This run uses the IHP SG13G2 PDK with a modified .lib file. The gates' delay, capacitance and power values were changed, so the results differ from those of the original IHP SG13G2. The other PDK files (.lef, .gds, wire RC) are unchanged.

<file path="config.mk">
export PLATFORM = ihp-sg13g2
export DESIGN_NAME = stage_sequencer
export DESIGN_NICKNAME = d
export VERILOG_FILES = /design/src/rtl/stage_seq_pkg.sv /design/src/rtl/ack_watchdog.sv /design/src/rtl/stage_sequencer.sv
export SDC_FILE = /design/constraint.sdc
export NUM_CORES = 1
export LEC_CHECK = 0
export BUFFER_PORTS_ARGS = -buffer_cell sg13g2_buf_2
export CAP_MARGIN = 10
export CORE_MARGIN = 20
export CORE_UTILIZATION = 58
export DETAILED_ROUTE_END_ITERATION = 16
export GPL_TIMING_DRIVEN = 0
export LIB_FILES = /design/modified/sg13g2_stdcell_typ_1p20V_25C.lib
export PLACE_DENSITY = 0.87
export SETUP_SLACK_MARGIN = 0.1
export SLEW_MARGIN = 30
export SYNTH_ARGS = -nofsm -noshare
export SYNTH_HDL_FRONTEND = slang
export SYNTH_SLANG_ARGS = --single-unit
</file>
<file path="constraint.sdc">
create_clock -name clk -period 4.7 [get_ports clk]
set_clock_uncertainty 0.15 [all_clocks]
set_input_delay 0.94 -clock clk [delete_from_list [all_inputs] [get_ports clk]]
set_output_delay 0.94 -clock clk [all_outputs]
set_load 0.005 [all_outputs]
</file>
<file path="src/rtl/stage_seq_pkg.sv">
// Shared definitions for the instruction stage sequencer: state encodings,
// default parameter values and a small state classification helper.
package stage_seq_pkg;

  localparam int unsigned DEF_CNT_W       = 32;
  localparam int unsigned DEF_ACK_TIMEOUT = 16;

  typedef enum logic [2:0] {
    ST_IDLE    = 3'b000,
    ST_FETCH   = 3'b001,
    ST_DECODE  = 3'b010,
    ST_EXECUTE = 3'b011,
    ST_MEMORY  = 3'b100,
    ST_WRITE   = 3'b101,
    ST_ERROR   = 3'b110,
    ST_HALT    = 3'b111
  } state_t;

  // States that count as active execution time for the cycle counter.
  function automatic logic is_active(input state_t s);
    return (s == ST_FETCH) || (s == ST_DECODE) || (s == ST_EXECUTE) ||
           (s == ST_MEMORY) || (s == ST_WRITE);
  endfunction

endpackage

</file>
<file path="src/rtl/ack_watchdog.sv">
// Counts cycles a memory request waits without acknowledge and flags a
// timeout on the last permitted cycle; an acknowledge on that cycle wins.
module ack_watchdog
  import stage_seq_pkg::*;
#(
  parameter int unsigned ACK_TIMEOUT = DEF_ACK_TIMEOUT
) (
  input  logic clk,
  input  logic rst,
  input  logic clear,
  input  logic wait_active,
  input  logic ack,
  output logic timeout
);

  localparam int unsigned CW = (ACK_TIMEOUT > 1) ? $clog2(ACK_TIMEOUT) : 1;
  localparam logic [CW-1:0] LIMIT = CW'(ACK_TIMEOUT - 1);
  localparam logic [CW-1:0] ONE   = CW'(1);

  logic [CW-1:0] r_cnt;
  logic          w_at_limit;

  assign w_at_limit = (r_cnt == LIMIT);
  assign timeout    = wait_active && !ack && w_at_limit;

  // Saturates at the limit; the sequencer leaves the wait state there anyway.
  always_ff @(posedge clk or posedge rst) begin
    if (rst) begin
      r_cnt <= '0;
    end else if (clear) begin
      r_cnt <= '0;
    end else if (wait_active && !ack && !w_at_limit) begin
      r_cnt <= r_cnt + ONE;
    end
  end

endmodule

</file>
<file path="src/rtl/stage_sequencer.sv">
// Multi-cycle instruction sequencer: steps FETCH..WRITE with memory
// handshakes, single-step control, halt handling and performance counters.
module stage_sequencer
  import stage_seq_pkg::*;
#(
  parameter int unsigned CNT_W       = DEF_CNT_W,
  parameter int unsigned ACK_TIMEOUT = DEF_ACK_TIMEOUT
) (
  input  logic             clk,
  input  logic             rst,
  input  logic             run_en,
  input  logic             step_mode,
  input  logic             step_req,
  output logic             imem_req,
  input  logic             imem_ack,
  output logic             dmem_req,
  input  logic             dmem_ack,
  input  logic             needs_mem,
  input  logic             reg_write_en,
  input  logic             halt_req,
  output logic             if_en,
  output logic             id_en,
  output logic             exe_en,
  output logic             mem_en,
  output logic             wb_en,
  output logic             pc_load,
  output logic [2:0]       state,
  output logic             halted,
  output logic             timeout_err,
  output logic [CNT_W-1:0] cycle_cnt,
  output logic [CNT_W-1:0] instret_cnt
);

  localparam logic [CNT_W-1:0] CNT_ONE = CNT_W'(1);

  state_t           r_state;
  logic [CNT_W-1:0] r_cycle_cnt;
  logic [CNT_W-1:0] r_instret_cnt;

  logic w_wait_active;
  logic w_ack;
  logic w_clear;
  logic w_timeout;

  assign w_wait_active = (r_state == ST_FETCH) || (r_state == ST_MEMORY);
  assign w_ack         = ((r_state == ST_FETCH)  && imem_ack) ||
                         ((r_state == ST_MEMORY) && dmem_ack);
  // Held clear outside the wait states, so every entry starts from zero.
  assign w_clear       = !w_wait_active;

  ack_watchdog #(
    .ACK_TIMEOUT(ACK_TIMEOUT)
  ) u_watchdog (
    .clk        (clk),
    .rst        (rst),
    .clear      (w_clear),
    .wait_active(w_wait_active),
    .ack        (w_ack),
    .timeout    (w_timeout)
  );

  always_ff @(posedge clk or posedge rst) begin
    if (rst) begin
      r_state <= ST_HALT;
    end else begin
      unique case (r_state)
        ST_HALT: begin
          if (run_en) r_state <= ST_IDLE;
        end
        ST_IDLE: begin
          if (run_en && (!step_mode || step_req)) r_state <= ST_FETCH;
        end
        ST_FETCH: begin
          if (imem_ack)       r_state <= ST_DECODE;
          else if (w_timeout) r_state <= ST_ERROR;
        end
        ST_DECODE: begin
          r_state <= halt_req ? ST_HALT : ST_EXECUTE;
        end
        ST_EXECUTE: begin
          r_state <= needs_mem ? ST_MEMORY : ST_WRITE;
        end
        ST_MEMORY: begin
          if (dmem_ack)       r_state <= ST_WRITE;
          else if (w_timeout) r_state <= ST_ERROR;
        end
        ST_WRITE: begin
          r_state <= (run_en && !step_mode) ? ST_FETCH : ST_IDLE;
        end
        ST_ERROR: begin
          r_state <= ST_ERROR;
        end
      endcase
    end
  end

  always_ff @(posedge clk or posedge rst) begin
    if (rst) begin
      r_cycle_cnt   <= '0;
      r_instret_cnt <= '0;
    end else begin
      if (is_active(r_state)) r_cycle_cnt <= r_cycle_cnt + CNT_ONE;
      if (r_state == ST_WRITE) r_instret_cnt <= r_instret_cnt + CNT_ONE;
    end
  end

  always_comb begin
    if_en       = 1'b0;
    id_en       = 1'b0;
    exe_en      = 1'b0;
    mem_en      = 1'b0;
    wb_en       = 1'b0;
    pc_load     = 1'b0;
    imem_req    = 1'b0;
    dmem_req    = 1'b0;
    timeout_err = 1'b0;
    unique case (r_state)
      ST_FETCH: begin
        if_en    = 1'b1;
        imem_req = 1'b1;
      end
      ST_DECODE:  id_en = 1'b1;
      ST_EXECUTE: exe_en = 1'b1;
      ST_MEMORY: begin
        mem_en   = 1'b1;
        dmem_req = 1'b1;
      end
      ST_WRITE: begin
        wb_en   = reg_write_en;
        pc_load = 1'b1;
      end
      ST_ERROR:   timeout_err = 1'b1;
      default: ;
    endcase
  end

  assign state       = r_state;
  assign halted      = (r_state == ST_HALT);
  assign cycle_cnt   = r_cycle_cnt;
  assign instret_cnt = r_instret_cnt;

endmodule

</file>
<file path="ihp-sg13g2_excerpts/config.mk">
# Excerpt of ihp-sg13g2/config.mk
# A value set with ?= is a default, which the design's own settings replace.
export DONT_USE_CELLS += \
sg13g2_lgcp_1 \
sg13g2_sighold \
sg13g2_slgcp_1 \
sg13g2_dfrbp_2
export IO_PLACER_V ?= Metal2
export IO_PLACER_H ?= Metal3
export MIN_ROUTING_LAYER    ?= Metal2
export MAX_ROUTING_LAYER    ?= Metal5
</file>
<file path="ihp-sg13g2_excerpts/tech.lef">
# Excerpt of ihp-sg13g2/lef/sg13g2_tech.lef
LAYER Metal2
  TYPE ROUTING ;
  DIRECTION VERTICAL ;
  PITCH 0.48 ;
  WIDTH 0.20 ;
END Metal2
LAYER Metal3
  TYPE ROUTING ;
  DIRECTION HORIZONTAL ;
  PITCH 0.42 ;
  WIDTH 0.20 ;
END Metal3
LAYER Metal4
  TYPE ROUTING ;
  DIRECTION VERTICAL ;
  PITCH 0.48 ;
  WIDTH 0.20 ;
END Metal4
LAYER Metal5
  TYPE ROUTING ;
  DIRECTION HORIZONTAL ;
  PITCH 0.42 ;
  WIDTH 0.20 ;
END Metal5
# Excerpt of ihp-sg13g2/lef/sg13g2_stdcell.lef
SITE CoreSite
  CLASS CORE ;
  SIZE 0.48 BY 3.78 ;
END CoreSite
</file>
<file path="ihp-sg13g2_excerpts/setRC.tcl">
# Excerpt of ihp-sg13g2/setRC.tcl
# kohm/um and pF/um, for estimates until the routed wires are extracted.
set_layer_rc -layer Metal2 -resistance 2.53519E-03 -capacitance 1.69121E-04
set_layer_rc -layer Metal3 -resistance 1.54329E-03 -capacitance 1.82832E-04
set_layer_rc -layer Metal4 -resistance 6.31424E-04 -capacitance 1.66454E-04
set_layer_rc -layer Metal5 -resistance 6.84051E-04 -capacitance 8.57431E-05
set_wire_rc -signal -resistance 2.07259E-03 -capacitance 1.73072E-04
set_wire_rc -clock -resistance 2.48603E-03 -capacitance 1.44812E-04
</file>
<file path="ihp-sg13g2_excerpts/modified/cells.lib">
/* modified .lib (not the original values) */
/* Excerpt of the modified library that the flow read. Cells: for some kinds of gate, the type with
   the most total area after synthesis (run 1). It also covers part of the worst setup path after
   synthesis (run 1). Some of that path's arcs have their delay table, with only the index points
   near the path's slews and loads. Further tables are examples, with their first few index points
   only. Other cells, attributes and tables are omitted. */
/* /design/modified/sg13g2_stdcell_typ_1p20V_25C.lib (modified) */
library (sg13g2_stdcell_typ_1p20V_25C) {
  delay_model : table_lookup;
  capacitive_load_unit (1,pf);
  leakage_power_unit : "1pW";
  time_unit : "1ns";
  voltage_unit : "1V";
  nom_voltage : 1.2;
  power_lut_template (POWER_7x7ds1) {
    variable_1 : input_transition_time;
    variable_2 : total_output_net_capacitance;
  }
  lu_table_template (TIMING_DELAY_7x7ds1) {
    variable_1 : input_net_transition;
    variable_2 : total_output_net_capacitance;
  }
  power_lut_template (passive_POWER_7x1ds1) {
    variable_1 : input_transition_time;
  }
  cell (sg13g2_a21oi_1) {
    area : 9.072;
    cell_leakage_power : 91.5816;
    pin (Y) {
      direction : "output";
      function : "!((A1*A2)+B1)";
      timing () {
        related_pin : "A1";
        timing_sense : negative_unate;
        timing_type : combinational;
        cell_rise (TIMING_DELAY_7x7ds1) {
          index_1 ("0.0186, 0.0966, 0.174");
          index_2 ("0.001, 0.0234, 0.039");
          values ( \
            "0.0394046, 0.150111, 0.225738", \
            "0.0610242, 0.177376, 0.25336", \
            "0.0728587, 0.2003, 0.27725" \
          );
        }
      }
    }
    pin (A1) {
      direction : "input";
      capacitance : 0.00241114;
      rise_capacitance : 0.00238874;
      fall_capacitance : 0.00243354;
    }
    pin (A2) {
      direction : "input";
      capacitance : 0.00243959;
      rise_capacitance : 0.00247666;
      fall_capacitance : 0.00240253;
    }
    pin (B1) {
      direction : "input";
      capacitance : 0.00230263;
      rise_capacitance : 0.00235904;
      fall_capacitance : 0.00224623;
    }
  }
  cell (sg13g2_and2_1) {
    area : 9.072;
    pin (X) {
      direction : "output";
      function : "(A*B)";
      timing () {
        related_pin : "A";
        timing_sense : positive_unate;
        timing_type : combinational;
        cell_rise (TIMING_DELAY_7x7ds1) {
          index_1 ("0.0186, 0.0966");
          index_2 ("0.001, 0.0234");
          values ( \
            "0.051712, 0.105364", \
            "0.07682, 0.131231" \
          );
        }
      }
    }
    pin (A) {
      direction : "input";
      capacitance : 0.0020849;
      rise_capacitance : 0.00208638;
      fall_capacitance : 0.00208341;
    }
    pin (B) {
      direction : "input";
      capacitance : 0.00207962;
      rise_capacitance : 0.00212339;
      fall_capacitance : 0.00203585;
    }
  }
  cell (sg13g2_and3_1) {
    area : 12.7008;
    cell_leakage_power : 107.063;
    pin (X) {
      direction : "output";
      function : "(A*B*C)";
    }
    pin (A) {
      direction : "input";
      capacitance : 0.00207929;
      rise_capacitance : 0.00207345;
      fall_capacitance : 0.00208512;
    }
    pin (B) {
      direction : "input";
      capacitance : 0.00206182;
      rise_capacitance : 0.00209635;
      fall_capacitance : 0.00202728;
    }
    pin (C) {
      direction : "input";
      capacitance : 0.00206843;
      rise_capacitance : 0.00211282;
      fall_capacitance : 0.00202405;
    }
  }
  cell (sg13g2_buf_1) {
    area : 7.2576;
    cell_leakage_power : 161.063;
    pin (X) {
      direction : "output";
      function : "A";
      timing () {
        related_pin : "A";
        timing_sense : positive_unate;
        timing_type : combinational;
        cell_rise (TIMING_DELAY_7x7ds1) {
          index_1 ("0.0186, 0.0966");
          index_2 ("0.001, 0.0234, 0.039");
          values ( \
            "0.0661022, 0.153369, 0.211325", \
            "0.110356, 0.198473, 0.256524" \
          );
        }
      }
    }
    pin (A) {
      direction : "input";
      capacitance : 0.00251236;
      rise_capacitance : 0.00254493;
      fall_capacitance : 0.0024798;
    }
  }
  cell (sg13g2_dfrbpq_1) {
    area : 48.9888;
    cell_leakage_power : 704.512;
    pin (Q) {
      direction : "output";
      function : "IQ";
      timing () {
        related_pin : "CLK";
        timing_sense : non_unate;
        timing_type : rising_edge;
        cell_rise (TIMING_DELAY_7x7ds1) {
          index_1 ("0.0186, 0.0966, 0.174");
          index_2 ("0.001, 0.0234, 0.039");
          values ( \
            "0.179759, 0.254789, 0.304603", \
            "0.222965, 0.298657, 0.348604", \
            "0.252485, 0.328037, 0.377972" \
          );
        }
      }
    }
    pin (CLK) {
      direction : "input";
      capacitance : 0.00238192;
      rise_capacitance : 0.00255364;
      fall_capacitance : 0.00218159;
      internal_power () {
        rise_power (passive_POWER_7x1ds1) {
          index_1 ("0.0186, 0.0966, 0.174");
          values ( \
            "0.00972118, 0.00938124, 0.00940447" \
          );
        }
      }
    }
    pin (D) {
      direction : "input";
      capacitance : 0.00122087;
      rise_capacitance : 0.0012122;
      fall_capacitance : 0.00122956;
    }
    pin (RESET_B) {
      direction : "input";
      capacitance : 0.00437453;
      rise_capacitance : 0.00438307;
      fall_capacitance : 0.00436741;
    }
    ff (IQ,IQN) {
      clear : "RESET_B'";
      clocked_on : "CLK";
      next_state : "D";
    }
  }
  cell (sg13g2_inv_1) {
    area : 5.4432;
    cell_leakage_power : 71.8236;
    pin (Y) {
      direction : "output";
      function : "!(A)";
      timing () {
        related_pin : "A";
        timing_sense : negative_unate;
        timing_type : combinational;
        cell_rise (TIMING_DELAY_7x7ds1) {
          index_1 ("0.0186, 0.0966, 0.174");
          index_2 ("0.001, 0.0234");
          values ( \
            "0.0230325, 0.0950845", \
            "0.0446134, 0.142664", \
            "0.0553944, 0.180354" \
          );
        }
      }
    }
    pin (A) {
      direction : "input";
      capacitance : 0.00278143;
      rise_capacitance : 0.00283162;
      fall_capacitance : 0.00273124;
    }
  }
  cell (sg13g2_nand3_1) {
    area : 9.072;
    cell_leakage_power : 84.5693;
    pin (Y) {
      direction : "output";
      function : "!(A*B*C)";
      timing () {
        related_pin : "A";
        timing_sense : negative_unate;
        timing_type : combinational;
        cell_rise (TIMING_DELAY_7x7ds1) {
          index_1 ("0.0186, 0.0966");
          index_2 ("0.001, 0.0234, 0.039");
          values ( \
            "0.0333042, 0.116203, 0.172414", \
            "0.0640825, 0.172078, 0.230096" \
          );
        }
      }
      internal_power () {
        related_pin : "C";
        rise_power (POWER_7x7ds1) {
          index_1 ("0.0186, 0.0966, 0.174");
          index_2 ("0.001, 0.0234, 0.039");
          values ( \
            "0.00221195, 0.00222316, 0.0021859", \
            "0.00201227, 0.00212281, 0.00211736", \
            "0.0020686, 0.00206976, 0.00209966" \
          );
        }
      }
    }
    pin (A) {
      direction : "input";
      capacitance : 0.00299496;
      rise_capacitance : 0.00303237;
      fall_capacitance : 0.00295755;
    }
    pin (B) {
      direction : "input";
      capacitance : 0.00312987;
      rise_capacitance : 0.00323951;
      fall_capacitance : 0.00302023;
    }
    pin (C) {
      direction : "input";
      capacitance : 0.00309834;
      rise_capacitance : 0.00322426;
      fall_capacitance : 0.00297241;
    }
  }
  cell (sg13g2_nor3_1) {
    area : 9.072;
    cell_leakage_power : 132.167;
    pin (Y) {
      direction : "output";
      function : "!(A+B+C)";
      timing () {
        related_pin : "A";
        timing_sense : negative_unate;
        timing_type : combinational;
        cell_rise (TIMING_DELAY_7x7ds1) {
          index_1 ("0.0186, 0.0966");
          index_2 ("0.001, 0.0234, 0.039");
          values ( \
            "0.0713929, 0.25631, 0.383292", \
            "0.0951762, 0.281775, 0.409155" \
          );
        }
      }
    }
    pin (A) {
      direction : "input";
      capacitance : 0.00228834;
      rise_capacitance : 0.0022573;
      fall_capacitance : 0.00231938;
    }
    pin (B) {
      direction : "input";
      capacitance : 0.00229692;
      rise_capacitance : 0.00228961;
      fall_capacitance : 0.00230423;
    }
    pin (C) {
      direction : "input";
      capacitance : 0.00220306;
      rise_capacitance : 0.0022619;
      fall_capacitance : 0.00214422;
    }
  }
  cell (sg13g2_o21ai_1) {
    area : 9.072;
    cell_leakage_power : 93.7136;
    pin (Y) {
      direction : "output";
      function : "!((A1+A2)*B1)";
      timing () {
        related_pin : "A1";
        timing_sense : negative_unate;
        timing_type : combinational;
        cell_rise (TIMING_DELAY_7x7ds1) {
          index_1 ("0.0186, 0.0966, 0.174");
          index_2 ("0.001, 0.0234");
          values ( \
            "0.0655047, 0.219154", \
            "0.0934413, 0.250911", \
            "0.111606, 0.27809" \
          );
        }
      }
    }
    pin (A1) {
      direction : "input";
      capacitance : 0.00354013;
      rise_capacitance : 0.00363739;
      fall_capacitance : 0.00344287;
    }
    pin (A2) {
      direction : "input";
      capacitance : 0.00350763;
      rise_capacitance : 0.00370392;
      fall_capacitance : 0.00331134;
    }
    pin (B1) {
      direction : "input";
      capacitance : 0.00337011;
      rise_capacitance : 0.0034646;
      fall_capacitance : 0.00327562;
    }
  }
  cell (sg13g2_or4_1) {
    area : 14.5152;
    cell_leakage_power : 109.216;
    pin (X) {
      direction : "output";
      function : "(A+B+C+D)";
      timing () {
        related_pin : "A";
        timing_sense : positive_unate;
        timing_type : combinational;
        cell_rise (TIMING_DELAY_7x7ds1) {
          index_1 ("0.0186, 0.0966, 0.174");
          index_2 ("0.001, 0.0234");
          values ( \
            "0.082411, 0.167373", \
            "0.134969, 0.219744", \
            "0.171287, 0.257569" \
          );
        }
      }
    }
    pin (A) {
      direction : "input";
      capacitance : 0.00251021;
      rise_capacitance : 0.00252299;
      fall_capacitance : 0.00249744;
    }
    pin (B) {
      direction : "input";
      capacitance : 0.00242224;
      rise_capacitance : 0.00245628;
      fall_capacitance : 0.0023882;
    }
    pin (C) {
      direction : "input";
      capacitance : 0.00239046;
      rise_capacitance : 0.00243991;
      fall_capacitance : 0.00234102;
    }
    pin (D) {
      direction : "input";
      capacitance : 0.00231082;
      rise_capacitance : 0.00241197;
      fall_capacitance : 0.00220967;
    }
  }
  cell (sg13g2_xnor2_1) {
    area : 14.5152;
    cell_leakage_power : 255.145;
    pin (Y) {
      direction : "output";
      function : "!(A^B)";
      timing () {
        related_pin : "A";
        timing_sense : non_unate;
        timing_type : combinational;
        cell_rise (TIMING_DELAY_7x7ds1) {
          index_1 ("0.0186, 0.0966");
          index_2 ("0.001, 0.0234, 0.039");
          values ( \
            "0.0484125, 0.165909, 0.245949", \
            "0.0729246, 0.194539, 0.274902" \
          );
        }
      }
      internal_power () {
        related_pin : "B";
        rise_power (POWER_7x7ds1) {
          index_1 ("0.0186, 0.0966, 0.174");
          index_2 ("0.001, 0.0234");
          values ( \
            "0.00763647, 0.00760474", \
            "0.00731277, 0.00746412", \
            "0.00731813, 0.0074775" \
          );
        }
      }
    }
    pin (A) {
      direction : "input";
      capacitance : 0.00421634;
      rise_capacitance : 0.00424124;
      fall_capacitance : 0.00419145;
    }
    pin (B) {
      direction : "input";
      capacitance : 0.00381623;
      rise_capacitance : 0.00383221;
      fall_capacitance : 0.00380026;
    }
  }
}
</file>
(results with the modified .lib)
# Cells and area after synthesis (run 1), for the excerpt's cell types
# synth_cell_usage
lib_cell	n	area_um2
dfrbpq_1	71	3478.2
xnor2_1	45	653.2
nand3_1	27	244.9
nor3_1	12	108.9
and3_1	7	88.9
and2_1	9	81.6
o21ai_1	8	72.6
inv_1	13	70.8
buf_1	8	58.1
or4_1	2	29.0
a21oi_1	3	27.2
types not in the excerpt (17)	100	1063.2
all cells	305	5976.6

# Slew, load and delay along the worst setup path after synthesis (run 1)
# Ideal clock, no wire load.
# synth_launch
path_kind	input-to-output
port_arrival_ns	0.9400
# synth_arcs
lib_cell	arc	edges	input_transition_ns	load_pF	cell_delay_ns	t_out_ns
and2_1	A->X	rise->rise	0.0000	0.0050	0.0553	0.9953
# synth_path_end
arrival_ns	0.9953
required_ns	3.6100
path_slack_ns	2.6147

(results with the modified .lib)
==> results of run 1 <==
[cell families after synthesis]
group	Yosys count	synth area share [%]
AO/OA/AOI/OAI	15	2.488
buffers and inverters	23	2.641
XOR/XNOR	64	15.54
flip-flops	71	58.20
AND/OR/NAND/NOR	132	21.13
[layout make-up]
type	instances	area (um^2)	share of cell area, %
inverters	13	70.76	0.9653
clock buffers	26	457.2	6.238
multi-input cells	211	2341	31.93
repair buffers	102	896.3	12.23
flip-flops and latches	71	3478	47.45
plain buffers	10	87.09	1.188
[worst max path at each step]
stage / end / start / cells past startpoint / slack (ns)
floorplan: cycle_cnt[0] / rst / 1 / 2.14
global placement: instret_cnt[7] / rst / 2 / 1.61
detailed placement: mem_en / state[1] / 7 / 2.34
CTS: imem_req / state[2] / 7 / 1.81
global route: mem_en / state[1] / 7 / 1.63
finish: imem_req / state[2] / 7 / 1.80
[through the flow]
| stage | instances | utilization, % |
|---|---|---|
| after floorplan | 305 | - |
| after global placement | 391 | 67.88 |
| after detailed placement | 407 | 69.05 |
| after CTS | 433 | 73.64 |
| after global routing | 433 | 73.64 |
| final | 433 | 73.64 |
[state kept, by name, indices dropped and copies added, names as in the netlist]
signal and cells:
u_watchdog.r_cnt 4, instret_cnt 32, cycle_cnt 32, state 3
[power groups by stage]
| stage | clock network, mW | registers [mW] | logic (mW) |
|---|---|---|---|
| after floorplan | 0 | 0.841 | 0.130 |
| after global placement | 0 | 0.847 | 0.225 |
| after detailed placement | 0 | 0.846 | 0.243 |
| after CTS | 0.490 | 0.836 | 0.246 |
| after global routing | 0.514 | 0.840 | 0.269 |
| final | 0.483 | 0.836 | 0.244 |
[per-layer routing]
layer   up-vias  part of all wire, %  GRT usage, %
Metal2     1111                   57         19.90
Metal5        -                    0             0
Metal4        0                  1.4             0
Metal3       35                   42         11.83
Metal1     1330                    -             -
[synthesized netlist by cell type, types with 3 or more instances]
cell type | number | area [um^2]
nor4_2 | 3 | 65.32
and3_1 | 7 | 88.91
o21ai_1 | 8 | 72.58
nand3_1 | 27 | 244.9
nor2_1 | 14 | 101.6
dfrbpq_1 | 71 | 3478
nor3_1 | 12 | 108.9
a21oi_1 | 3 | 27.22
inv_1 | 13 | 70.76
and2_1 | 9 | 81.65
xnor2_1 | 45 | 653.2
nor2b_1 | 4 | 36.29
nand2_1 | 30 | 217.7
buf_1 | 8 | 58.06
xor2_1 | 19 | 275.8
nand4_1 | 11 | 119.8
and4_1 | 6 | 87.09
==> metrics.md, run 1 <==
| Metric | Value |
|---|---|
| Count of yosys warnings during synthesis | 1 |
| Overall power of the completed layout | 1.562 mW |
| Count of pins over their slew limit | 0 |
| Skew-Pair Late Insertion Delay | 0.48 ns |
| Final clock period utilization by the worst path | 61.78% |
| Tap cell count | 0 |
| Data arrival at the endpoint of the critical path | 1.81 ns |
| Pleak | 206.1 nW |
| Wire length of the first global-routing pass | 16840 um |
| Most common library cell in the layout ignoring fill and taps | buf_2 |
| Status | finished, violations left |
| Total Die Area | 0.02003 mm^2 |
| Iteration count of the initial detailed-routing pass | 4 |
| Fraction of layout cells with a size suffix above 1 | 25.64% |
| Metal4 Routed Length | 152 um |
| Routed wire length on Metal3 | 4584 um |
| Crit path buf inv count | 5 |
| Kind of critical path | reg -> out |
| Highest fanout seen on the critical path | 8 |
| Critical path's largest stage delay | 0.25 ns |
| Max H-tree Level | 4 |
| Root buffer selected by CTS | buf_4 |
| Summed area of non-filler cells in the final layout | 0.007330 mm^2 |
| Reg power frac | 53.5% |
| Transition time of the tightest slew-check pin | 0.3093 ns |
| Reg-to-reg critical path startpoint | state[1] |
| Most used flip-flop cell after synthesis | dfrbpq_1 |
| Final ANT Viol Nets | 0 |
| Switching pwr | 320.6 uW |
| Initial antenna violation count | 0 |
| Cell area after placement | 0.006873 mm^2 |
| Antenna diode count | 0 |
| Critical path endpoint category | output port |
| Slew headroom | 87.66% |
| Die boundary height | 141.5 um |
| 1st-iter DRT viols | 115 |
| Per-cell via count in the routed design | 5.718 |
| Total congestion overflow | 0 |
| Pins over their fanout limit | 1 |
| Commonest cells after routing, fill and taps aside | buf_2, dfrbpq_1, xnor2_1 |
| Synthesized area divided by synthesized cell count | 19.60 um^2 |
| Clock Power Share | 30.9% |
| TritonCTS sink count | 71 |
| Critical Path RT | 3.61 ns |
| Total number of vias | 2476 |
| Clock slew at reported path FFs | 0.05 ns |
| Cell-internal power | 1.242 mW |
| Cells resized by post-CTS repair | 0 |
| TritonCTS Buffers | 17 |
| Wire length on Metal2 | 6177 um |
| Setup Slack @ Placement | 2.341 ns |
| Final-layout setup total negative slack | 0 ns |
| Startpoint type of the worst setup path | flip-flop |
| Min-delay src | cycle_cnt[29] |
| Part of the Yosys area used for sequential elements | 58.20% |
| Switch share | 20.52% |
| Pin count of the biggest net entering global routing | 17 |
| PortBufs | 86 |
| Synthesized Nets | 315 |
| Number of storage elements in the synthesis netlist | 71 |
| Min setup slack post-route | 1.796 ns |
| Worst Hold Depth | 1 |
| Tmin final | 2.904 ns |
| Layout net count | 436 |
| Highest Clock Rate | 0.3444 GHz |
| Synthesis-to-finish area growth | 22.65% |
| Die Width | 141.5 um |
| TritonCTS clock tree | built |
| Maximum Capacitance Violations | 0 |
| Combinational group share of total power | 15.6% |
| FILL cells | 427 |
| Series of cell instances along the critical path | buf_1, buf_1, nor2b_1, nand2_1, inv_1, buf_1, buf_2 |
| CTS Buffer Depth | 2 |
| RD Place Congestion | 0.5601 |
| Final Hold Violating Endpoints | 0 |
| Crit-path slowest cell | dfrbpq_1 |
| Cell count after synthesis | 305 |
| Hold buffer count at CTS | 0 |
| Violations in the final reports | fanout limit |
| Count of standard-cell rows | 26 |
| Largest vdd supply drop | 4840 uV |
| Routed Wire Length | 10920 um |
| Total power density per cell area | 213.1 mW/mm^2 |
| GRT Total Usage | 7.681% |
| CP most frequent cell | buf_1 |
| Detailed placer's ending HPWL | 8469 um |
| Combined area of all synthesized cells | 0.005977 mm^2 |
| Worst Hold Endpoint | cycle_cnt[29] |
| Largest delay contributor family on the critical path | buffers and inverters |
| Fin Hold WS | 0.1656 ns |
| RSZ-0062 raised after global routing | no |
| Via count of the first global-routing pass | 2557 |
| Number of remaining DRC errors | 0 |
| Worst R2R Path Depth | 7 |
| Final setup fails | 0 |
| # Post-CTS Setup Buffers | 0 |
| Crit Reg-Reg Endpoint | instret_cnt[27] |
| Type of the worst min-delay path | reg -> reg |
| Reg-to-reg setup timing slack | 2.72 ns |
| Initial cell density of the core | 60.04% |
| Core box area | 0.009954 mm^2 |
| I/O pin count | 87 |
| Unique cell type count in the Yosys netlist | 28 |
| DR WL/cell | 25.21 um |
No activity file was read; power rests on OpenSTA's default activity.
==> run 2: changes to the inputs <==
- CORE_UTILIZATION: 58 -> 48
- PLACE_DENSITY: 0.87 -> 0.77
- clock period: 4.7 -> 2.4 ns (I/O delays scaled with it)
(results with the modified .lib)
==> run 2 against run 1 <==
  * The run still ends with fanout limit unresolved
  * Combinational power increased by 110%
  * Hold slack got worse by 0.11 ns
  * Setup slack got worse by 1.6 ns
  * Global-route usage decreased by 1.1 points
  * Register-to-register slack got worse by 2.2 ns
  * Wire length decreased by 1.4%
  * Power increased by 98%
  * Via count decreased by 0.97%
  * Sequential share of layout area decreased by 0.38 points
  * Die area increased by 15%
  * Largest power group unchanged
==> metrics.md, run 2 (synthesis results as in run 1) <==
| Metric | Value |
|---|---|
| Crit-path slowest cell | dfrbpq_1 (unchanged) |
| Die boundary height | 151.6 um (was 141.5 um) |
| Total power density per cell area | 418.6 mW/mm^2 (was 213.1 mW/mm^2) |
| Count of standard-cell rows | 28 (was 26) |
| Maximum Capacitance Violations | 0 (unchanged) |
| Pins over their fanout limit | 1 (unchanged) |
| Pin count of the biggest net entering global routing | 17 (unchanged) |
| RD Place Congestion | 0.5733 (was 0.5601) |
| Per-cell via count in the routed design | 5.663 (was 5.718) |
| Largest vdd supply drop | 3681 uV (was 4840 uV) |
| Final setup fails | 0 (unchanged) |
| Violations in the final reports | fanout limit (unchanged) |
| Core box area | 0.01179 mm^2 (was 0.009954 mm^2) |
| Count of pins over their slew limit | 0 (unchanged) |
| Crit path buf inv count | 6 (was 5) |
| Highest Clock Rate | 0.4483 GHz |
| Initial cell density of the core | 50.71% (was 60.04%) |
| Initial antenna violation count | 0 (unchanged) |
| Routed Wire Length | 10760 um (was 10920 um) |
| TritonCTS Buffers | 17 (unchanged) |
| Worst R2R Path Depth | 7 (unchanged) |
| Slew headroom | 87.68% (was 87.66%) |
| Beginning of the critical path | state[1] (was state[2]) |
| Crit Reg-Reg Endpoint | instret_cnt[27] (unchanged) |
| Count of cell instances traversed by the critical path | 7 (unchanged) |
| Clock slew at reported path FFs | 0.05 ns (about the same) |
| Setup Slack @ Placement | 0.4008 ns (was 2.341 ns) |
| Number of remaining DRC errors | 0 (unchanged) |
| Transition time of the tightest slew-check pin | 0.3089 ns (was 0.3093 ns) |
| Via count of the first global-routing pass | 2627 (was 2557) |
| Highest fanout seen on the critical path | 8 (unchanged) |
| Fraction of layout cells with a size suffix above 1 | 27.71% (was 25.64%) |
| Crit path to | mem_en (was imem_req) |
| Status | finished, violations left (unchanged) |
| RSZ-0062 raised after global routing | yes (was no) |
| DR WL/cell | 24.85 um (was 25.21 um) |
| Critical path endpoint category | output port (unchanged) |
| Pleak | 278.0 nW (was 206.1 nW) |
| 1st-iter DRT viols | 100 (was 115) |
| Synthesis-to-finish area growth | 23.71% (was 22.65%) |
| Antenna diode count | 0 (unchanged) |
| Final Hold Violating Endpoints | 0 (unchanged) |
| Commonest cells after routing, fill and taps aside | buf_2, dfrbpq_1, xnor2_1 (unchanged) |
| Final ANT Viol Nets | 0 (unchanged) |
| TritonCTS clock tree | built (unchanged) |
| Reg-to-reg critical path startpoint | state[0] (was state[1]) |
| I/O pin count | 87 (unchanged) |
| CTS Buffer Depth | 2 (unchanged) |
| Tmin final | 2.231 ns |
| Series of cell instances along the critical path | buf_4, buf_2, buf_4, inv_1, nor3_2, buf_1, buf_2 (was buf_1, buf_1, nor2b_1, nand2_1, inv_1, buf_1, buf_2) |
| Total number of vias | 2452 (was 2476) |
| Largest delay contributor family on the critical path | buffers and inverters (unchanged) |
| Min setup slack post-route | 0.1691 ns (was 1.796 ns) |
| Max H-tree Level | 4 (unchanged) |
| Reg-to-reg setup timing slack | 0.51 ns (was 2.72 ns) |
| Total Die Area | 0.02298 mm^2 (was 0.02003 mm^2) |
| Data arrival at the endpoint of the critical path | 1.60 ns (was 1.81 ns) |
| Wire length of the first global-routing pass | 17200 um (was 16840 um) |
| Critical path's largest stage delay | 0.23 ns (was 0.25 ns) |
| Routed wire length on Metal3 | 4756 um (was 4584 um) |
| Kind of critical path | reg -> out (unchanged) |
| PortBufs | 86 (unchanged) |
| Die Width | 151.6 um (was 141.5 um) |
| TritonCTS sink count | 71 (unchanged) |
| Total congestion overflow | 0 (unchanged) |
| Type of the worst min-delay path | in -> reg (was reg -> reg) |
| Most common library cell in the layout ignoring fill and taps | buf_2 (unchanged) |
| Fin Hold WS | 0.05476 ns (was 0.1656 ns) |
| Critical Path RT | 1.77 ns (was 3.61 ns) |
| Wire length on Metal2 | 5894 um (was 6177 um) |
| Root buffer selected by CTS | buf_4 (unchanged) |
| Skew-Pair Late Insertion Delay | 0.48 ns (about the same) |
| Metal4 Routed Length | 109 um (was 152 um) |
| # Post-CTS Setup Buffers | 0 (unchanged) |
| GRT Total Usage | 6.599% (was 7.681%) |
| Detailed placer's ending HPWL | 8331 um (was 8469 um) |
| Final clock period utilization by the worst path | 92.95% |
| Layout net count | 436 (unchanged) |
| Startpoint type of the worst setup path | flip-flop (unchanged) |
| Iteration count of the initial detailed-routing pass | 6 (was 4) |
| Tap cell count | 0 (unchanged) |
[run 2: changes by cell type in the layout (fill, tap and decap cells not counted)]
cell	previous run	this run
nor2b_1	4	3
nor3_1	12	11
buf_1	33	28
dfrbpq_1	71	70
nor2b_2	0	1
buf_8	16	18
buf_4	3	5
inv_2	0	1
nor3_2	1	2
inv_1	13	12
dfrbpq_2	0	1
buf_2	86	87
[run 2: stage by stage]
| stage | instances | instance area (um^2) | power, mW | TNS [ns] | utilization (%) |
|---|---|---|---|---|---|
| 2_1_floorplan | 305 | 5977 | 1.901 | 0 | - |
| 3_3_place_gp | 391 | 6757 | 2.105 | -17.39 | 57.33 |
| 3_5_place_dp | 407 | 6873 | 2.134 | 0 | 58.31 |
| 4_1_cts | 433 | 7339 | 3.080 | 0 | 62.27 |
| 5_1_grt | 433 | 7394 | 3.230 | 0 | 62.73 |
| 6_report | 433 | 7394 | 3.095 | 0 | 62.73 |
[run 2: report_power, final]
part | switching, mW | total (mW) | internal [mW]
registers | 0.0784 | 1.64 | 1.56
clock network | 0.309 | 0.939 | 0.631
logic | 0.237 | 0.518 | 0.281
[run 2: worst min path at each step]
stage,endpoint,startpoint,slack (ns),cells past startpoint
after floorplan,cycle_cnt[31],cycle_cnt[31],0.14,1
final,state[1],imem_ack,0.05,2
after CTS,state[1],imem_ack,0.03,2
after global placement,instret_cnt[31],instret_cnt[31],0.14,1
after detailed placement,instret_cnt[31],instret_cnt[31],0.14,1
after global routing,state[1],imem_ack,0.02,2
[run 2: timing repair]
item	4_1_cts	5_1_grt
hold buffers	0	0
endpoints found under the setup margin	4	4
resized for setup	4	9
[run 2: layer usage]
metal	share of wire (%)	vias up	track usage, %
Metal5	0	-	0
Metal4	1.0	0	0
Metal3	44	25	10.42
Metal2	55	1090	16.72
Metal1	-	1337	-
[run 2: layout make-up]
| type | instances | area [um^2] |
|---|---|---|
| fillers | 592 | 4393 |
| clock buffers | 26 | 457.2 |
| multi-input cells | 211 | 2351 |
| flip-flops and latches | 71 | 3480 |
| repair buffers | 102 | 927.2 |
| inverters | 13 | 72.58 |
| plain buffers | 10 | 105.2 |
==> run 3: changes to the inputs <==
- BUFFER_PORTS_ARGS: -buffer_cell sg13g2_buf_2 -> not set
- CORE_UTILIZATION: 48 -> 55
- DONT_BUFFER_PORTS: not set -> 1
(results with the modified .lib)
==> run 3 against run 2 <==
  * The flow still finishes with violations (fanout limit)
  * Critical path type unchanged
  * Wire length is 4.3% lower
  * Clock power about the same
  * Sequential cell count unchanged
  * First-iteration DRC count up 35%
  * Critical path depth is 1 lower
  * Sequential share of layout area rose by 5.4 points
  * Via count down 8.6%
  * Cell count fell by 19%
  * Global-route usage up 0.33 points
  * Largest cell class unchanged
==> metrics.md, run 3 (synthesis results as in run 1) <==
| Metric | Value |
|---|---|
| Final-layout setup total negative slack | 0 ns (unchanged) |
| Crit-path slowest cell | dfrbpq_1 (unchanged) |
| DR WL/cell | 29.43 um (was 24.85 um) |
| TritonCTS clock tree | built (unchanged) |
| Maximum Capacitance Violations | 0 (unchanged) |
| Count of standard-cell rows | 26 (was 28) |
| Core utilization of the finished layout | 65.10% (was 62.73%) |
| Beginning of the critical path | state[1] (unchanged) |
| Crit path buf inv count | 5 (was 6) |
| Tap cell count | 0 (unchanged) |
| Status | finished, violations left (unchanged) |
| RSZ-0062 raised after global routing | no (was yes) |
| CTS Buffer Depth | 2 (unchanged) |
| Reg-to-reg critical path startpoint | state[0] (unchanged) |
| Via count of the first global-routing pass | 2269 (was 2627) |
| GRT Total Usage | 6.930% (was 6.599%) |
| Cell-internal power | 2.372 mW (was 2.470 mW) |
| Die Width | 144.2 um (was 151.6 um) |
| Crit Reg-Reg Endpoint | instret_cnt[27] (unchanged) |
| Min setup slack post-route | 0.2373 ns (was 0.1691 ns) |
| Final ANT Viol Nets | 0 (unchanged) |
| Final Hold Violating Endpoints | 0 (unchanged) |
| Placed insts | 321 (was 407) |
| Data arrival at the endpoint of the critical path | 1.53 ns (was 1.60 ns) |
| Critical Path RT | 1.77 ns (about the same) |
| Routed Wire Length | 10300 um (was 10760 um) |
| Switching pwr | 591.5 uW (was 624.2 uW) |
| I/O pin count | 87 (unchanged) |
| Min-delay src | run_en (was imem_ack) |
| Transition time of the tightest slew-check pin | 0.2969 ns (was 0.3089 ns) |
| Skew-Pair Late Insertion Delay | 0.48 ns (about the same) |
| Commonest cells after routing, fill and taps aside | dfrbpq_1, xnor2_1, nand2_1 (was buf_2, dfrbpq_1, xnor2_1) |
| Total congestion overflow | 0 (unchanged) |
| Layout net count | 353 (was 436) |
| Fin Hold WS | 0.02174 ns (was 0.05476 ns) |
| Critical path's largest stage delay | 0.23 ns (about the same) |
| Max H-tree Level | 4 (unchanged) |
| Detailed placer's ending HPWL | 7871 um (was 8331 um) |
| Final clock period utilization by the worst path | 90.11% (was 92.95%) |
| Startpoint type of the worst setup path | flip-flop (unchanged) |
| Wire length of the first global-routing pass | 16060 um (was 17200 um) |
| Worst Hold Endpoint | state[0] (was state[1]) |
| Iteration count of the initial detailed-routing pass | 4 (was 6) |
| Pin count of the biggest net entering global routing | 17 (unchanged) |
| Series of cell instances along the critical path | buf_2, buf_2, buf_4, inv_2, nor3_2, buf_1 (was buf_4, buf_2, buf_4, inv_1, nor3_2, buf_1, buf_2) |
| Reg power frac | 55.8% (was 52.9%) |
| Type of the worst min-delay path | in -> reg (unchanged) |
| RD Place Congestion | 0.5802 (was 0.5733) |
| Final Non-Filler Cells | 350 (was 433) |
| Die boundary height | 144.2 um (was 151.6 um) |
| 1st-iter DRT viols | 135 (was 100) |
| Worst R2R Path Depth | 7 (unchanged) |
| Tmin final | 2.163 ns (was 2.231 ns) |
| Clock Power Share | 31.6% (was 30.4%) |
| Kind of critical path | reg -> out (unchanged) |
| Critical path endpoint category | output port (unchanged) |
| Most common library cell in the layout ignoring fill and taps | dfrbpq_1 (was buf_2) |
| Antenna diode count | 0 (unchanged) |
| Count of pins over their slew limit | 0 (unchanged) |
| CP most frequent cell | buf_2 |
| Setup Slack @ Placement | 0.4553 ns (was 0.4008 ns) |
| Reg-to-reg setup timing slack | 0.50 ns (was 0.51 ns) |
| Initial antenna violation count | 0 (unchanged) |
| Pleak | 222.8 nW (was 278.0 nW) |
| Highest fanout seen on the critical path | 8 (unchanged) |
| Synthesis-to-finish area growth | 10.99% (was 23.71%) |
| Core box area | 0.01019 mm^2 (was 0.01179 mm^2) |
| Largest delay contributor family on the critical path | buffers and inverters (unchanged) |
| Total number of vias | 2240 (was 2452) |
| Final setup fails | 0 (unchanged) |
| Total Die Area | 0.02081 mm^2 (was 0.02298 mm^2) |
| Clock slew at reported path FFs | 0.05 ns (about the same) |
| Switch share | 19.96% (was 20.17%) |
| Slew headroom | 88.16% (was 87.68%) |
| Violations in the final reports | fanout limit (unchanged) |
| Root buffer selected by CTS | buf_4 (unchanged) |
| Combinational group share of total power | 12.6% (was 16.7%) |
| Initial cell density of the core | 58.65% (was 50.71%) |
| Total power density per cell area | 446.8 mW/mm^2 (was 418.6 mW/mm^2) |
| PortBufs | 0 (was 86) |
| Worst Hold Depth | 3 (was 2) |
| Highest Clock Rate | 0.4624 GHz (was 0.4483 GHz) |
| Per-cell via count in the routed design | 6.400 (was 5.663) |
| Pins over their fanout limit | 1 (unchanged) |
| # Post-CTS Setup Buffers | 0 (unchanged) |
| Fraction of layout cells with a size suffix above 1 | 9.714% (was 27.71%) |
| TritonCTS Buffers | 17 (unchanged) |
| Largest vdd supply drop | 4507 uV (was 3681 uV) |
| TritonCTS sink count | 71 (unchanged) |
| Number of remaining DRC errors | 0 (unchanged) |
==> run 3: changes by cell type in the layout (fill, tap and decap cells not counted), sizes merged <==
cell / before / now
dlygate4sd3: 0 / 3
buf: 138 / 52
==> run 3: how the worst max path moves through the flow <==
stage | end | slack (ns) | cells after the start
floorplan | cycle_cnt[0] | 0.30 | 1
global placement | instret_cnt[28] | -0.14 | 1
detailed placement | mem_en | 0.46 | 6
CTS | imem_req | 0.14 | 6
global route | mem_en | 0.1 | 6
finish | mem_en | 0.24 | 6
==> run 3: metrics by stage <==
stage	total power, mW	area [um^2]
finish	2.964	6633
global route	3.088	6633
global placement	1.991	5977
detailed placement	2.011	6093
floorplan	1.901	5977
CTS	2.972	6612
==> run 3: cell type report <==
type | count | area (um^2)
repair buffers | 19 | 181.4
flip-flops and latches | 71 | 3478
inverters | 13 | 74.39
multi-input cells | 211 | 2351
fillers | 491 | 3556
clock buffers | 26 | 457.2
plain buffers | 10 | 90.72
==> run 3: per-layer routing <==
metal,track usage (%),part of all wire (%),up-vias,wire [um]
Metal5,0,0,-,0
Metal3,10.34,42,18,4318
Metal2,18.37,57,1049,5921
Metal4,0,0.60,0,62
Metal1,-,-,1173,-
==> run 3: what timing repair did <==
action | in CTS | in global routing
hold buffers | 3 | 0
gates resized for setup | 4 | 7
setup endpoints to repair | 2 | 3
endpoints found under the hold margin | 2 | 0
==> run 3: power groups by stage <==
stage / clock network [mW] / logic [mW] / registers [mW]
after floorplan: 0 / 0.255 / 1.65
after global placement: 0 / 0.303 / 1.69
after detailed placement: 0 / 0.330 / 1.68
after CTS: 0.957 / 0.355 / 1.66
after global routing: 0.999 / 0.417 / 1.67
final: 0.937 / 0.374 / 1.65
==> run 3: worst register-to-register path, stage delays in order, from the launching register on <==
cell and delay [ns]:
dfrbpq_1 0.28, nor2_2 0.10, nand3_1 0.27, nor4_2 0.21, buf_4 0.19, buf_1 0.23, nand4_1 0.22, xnor2_1 0.10
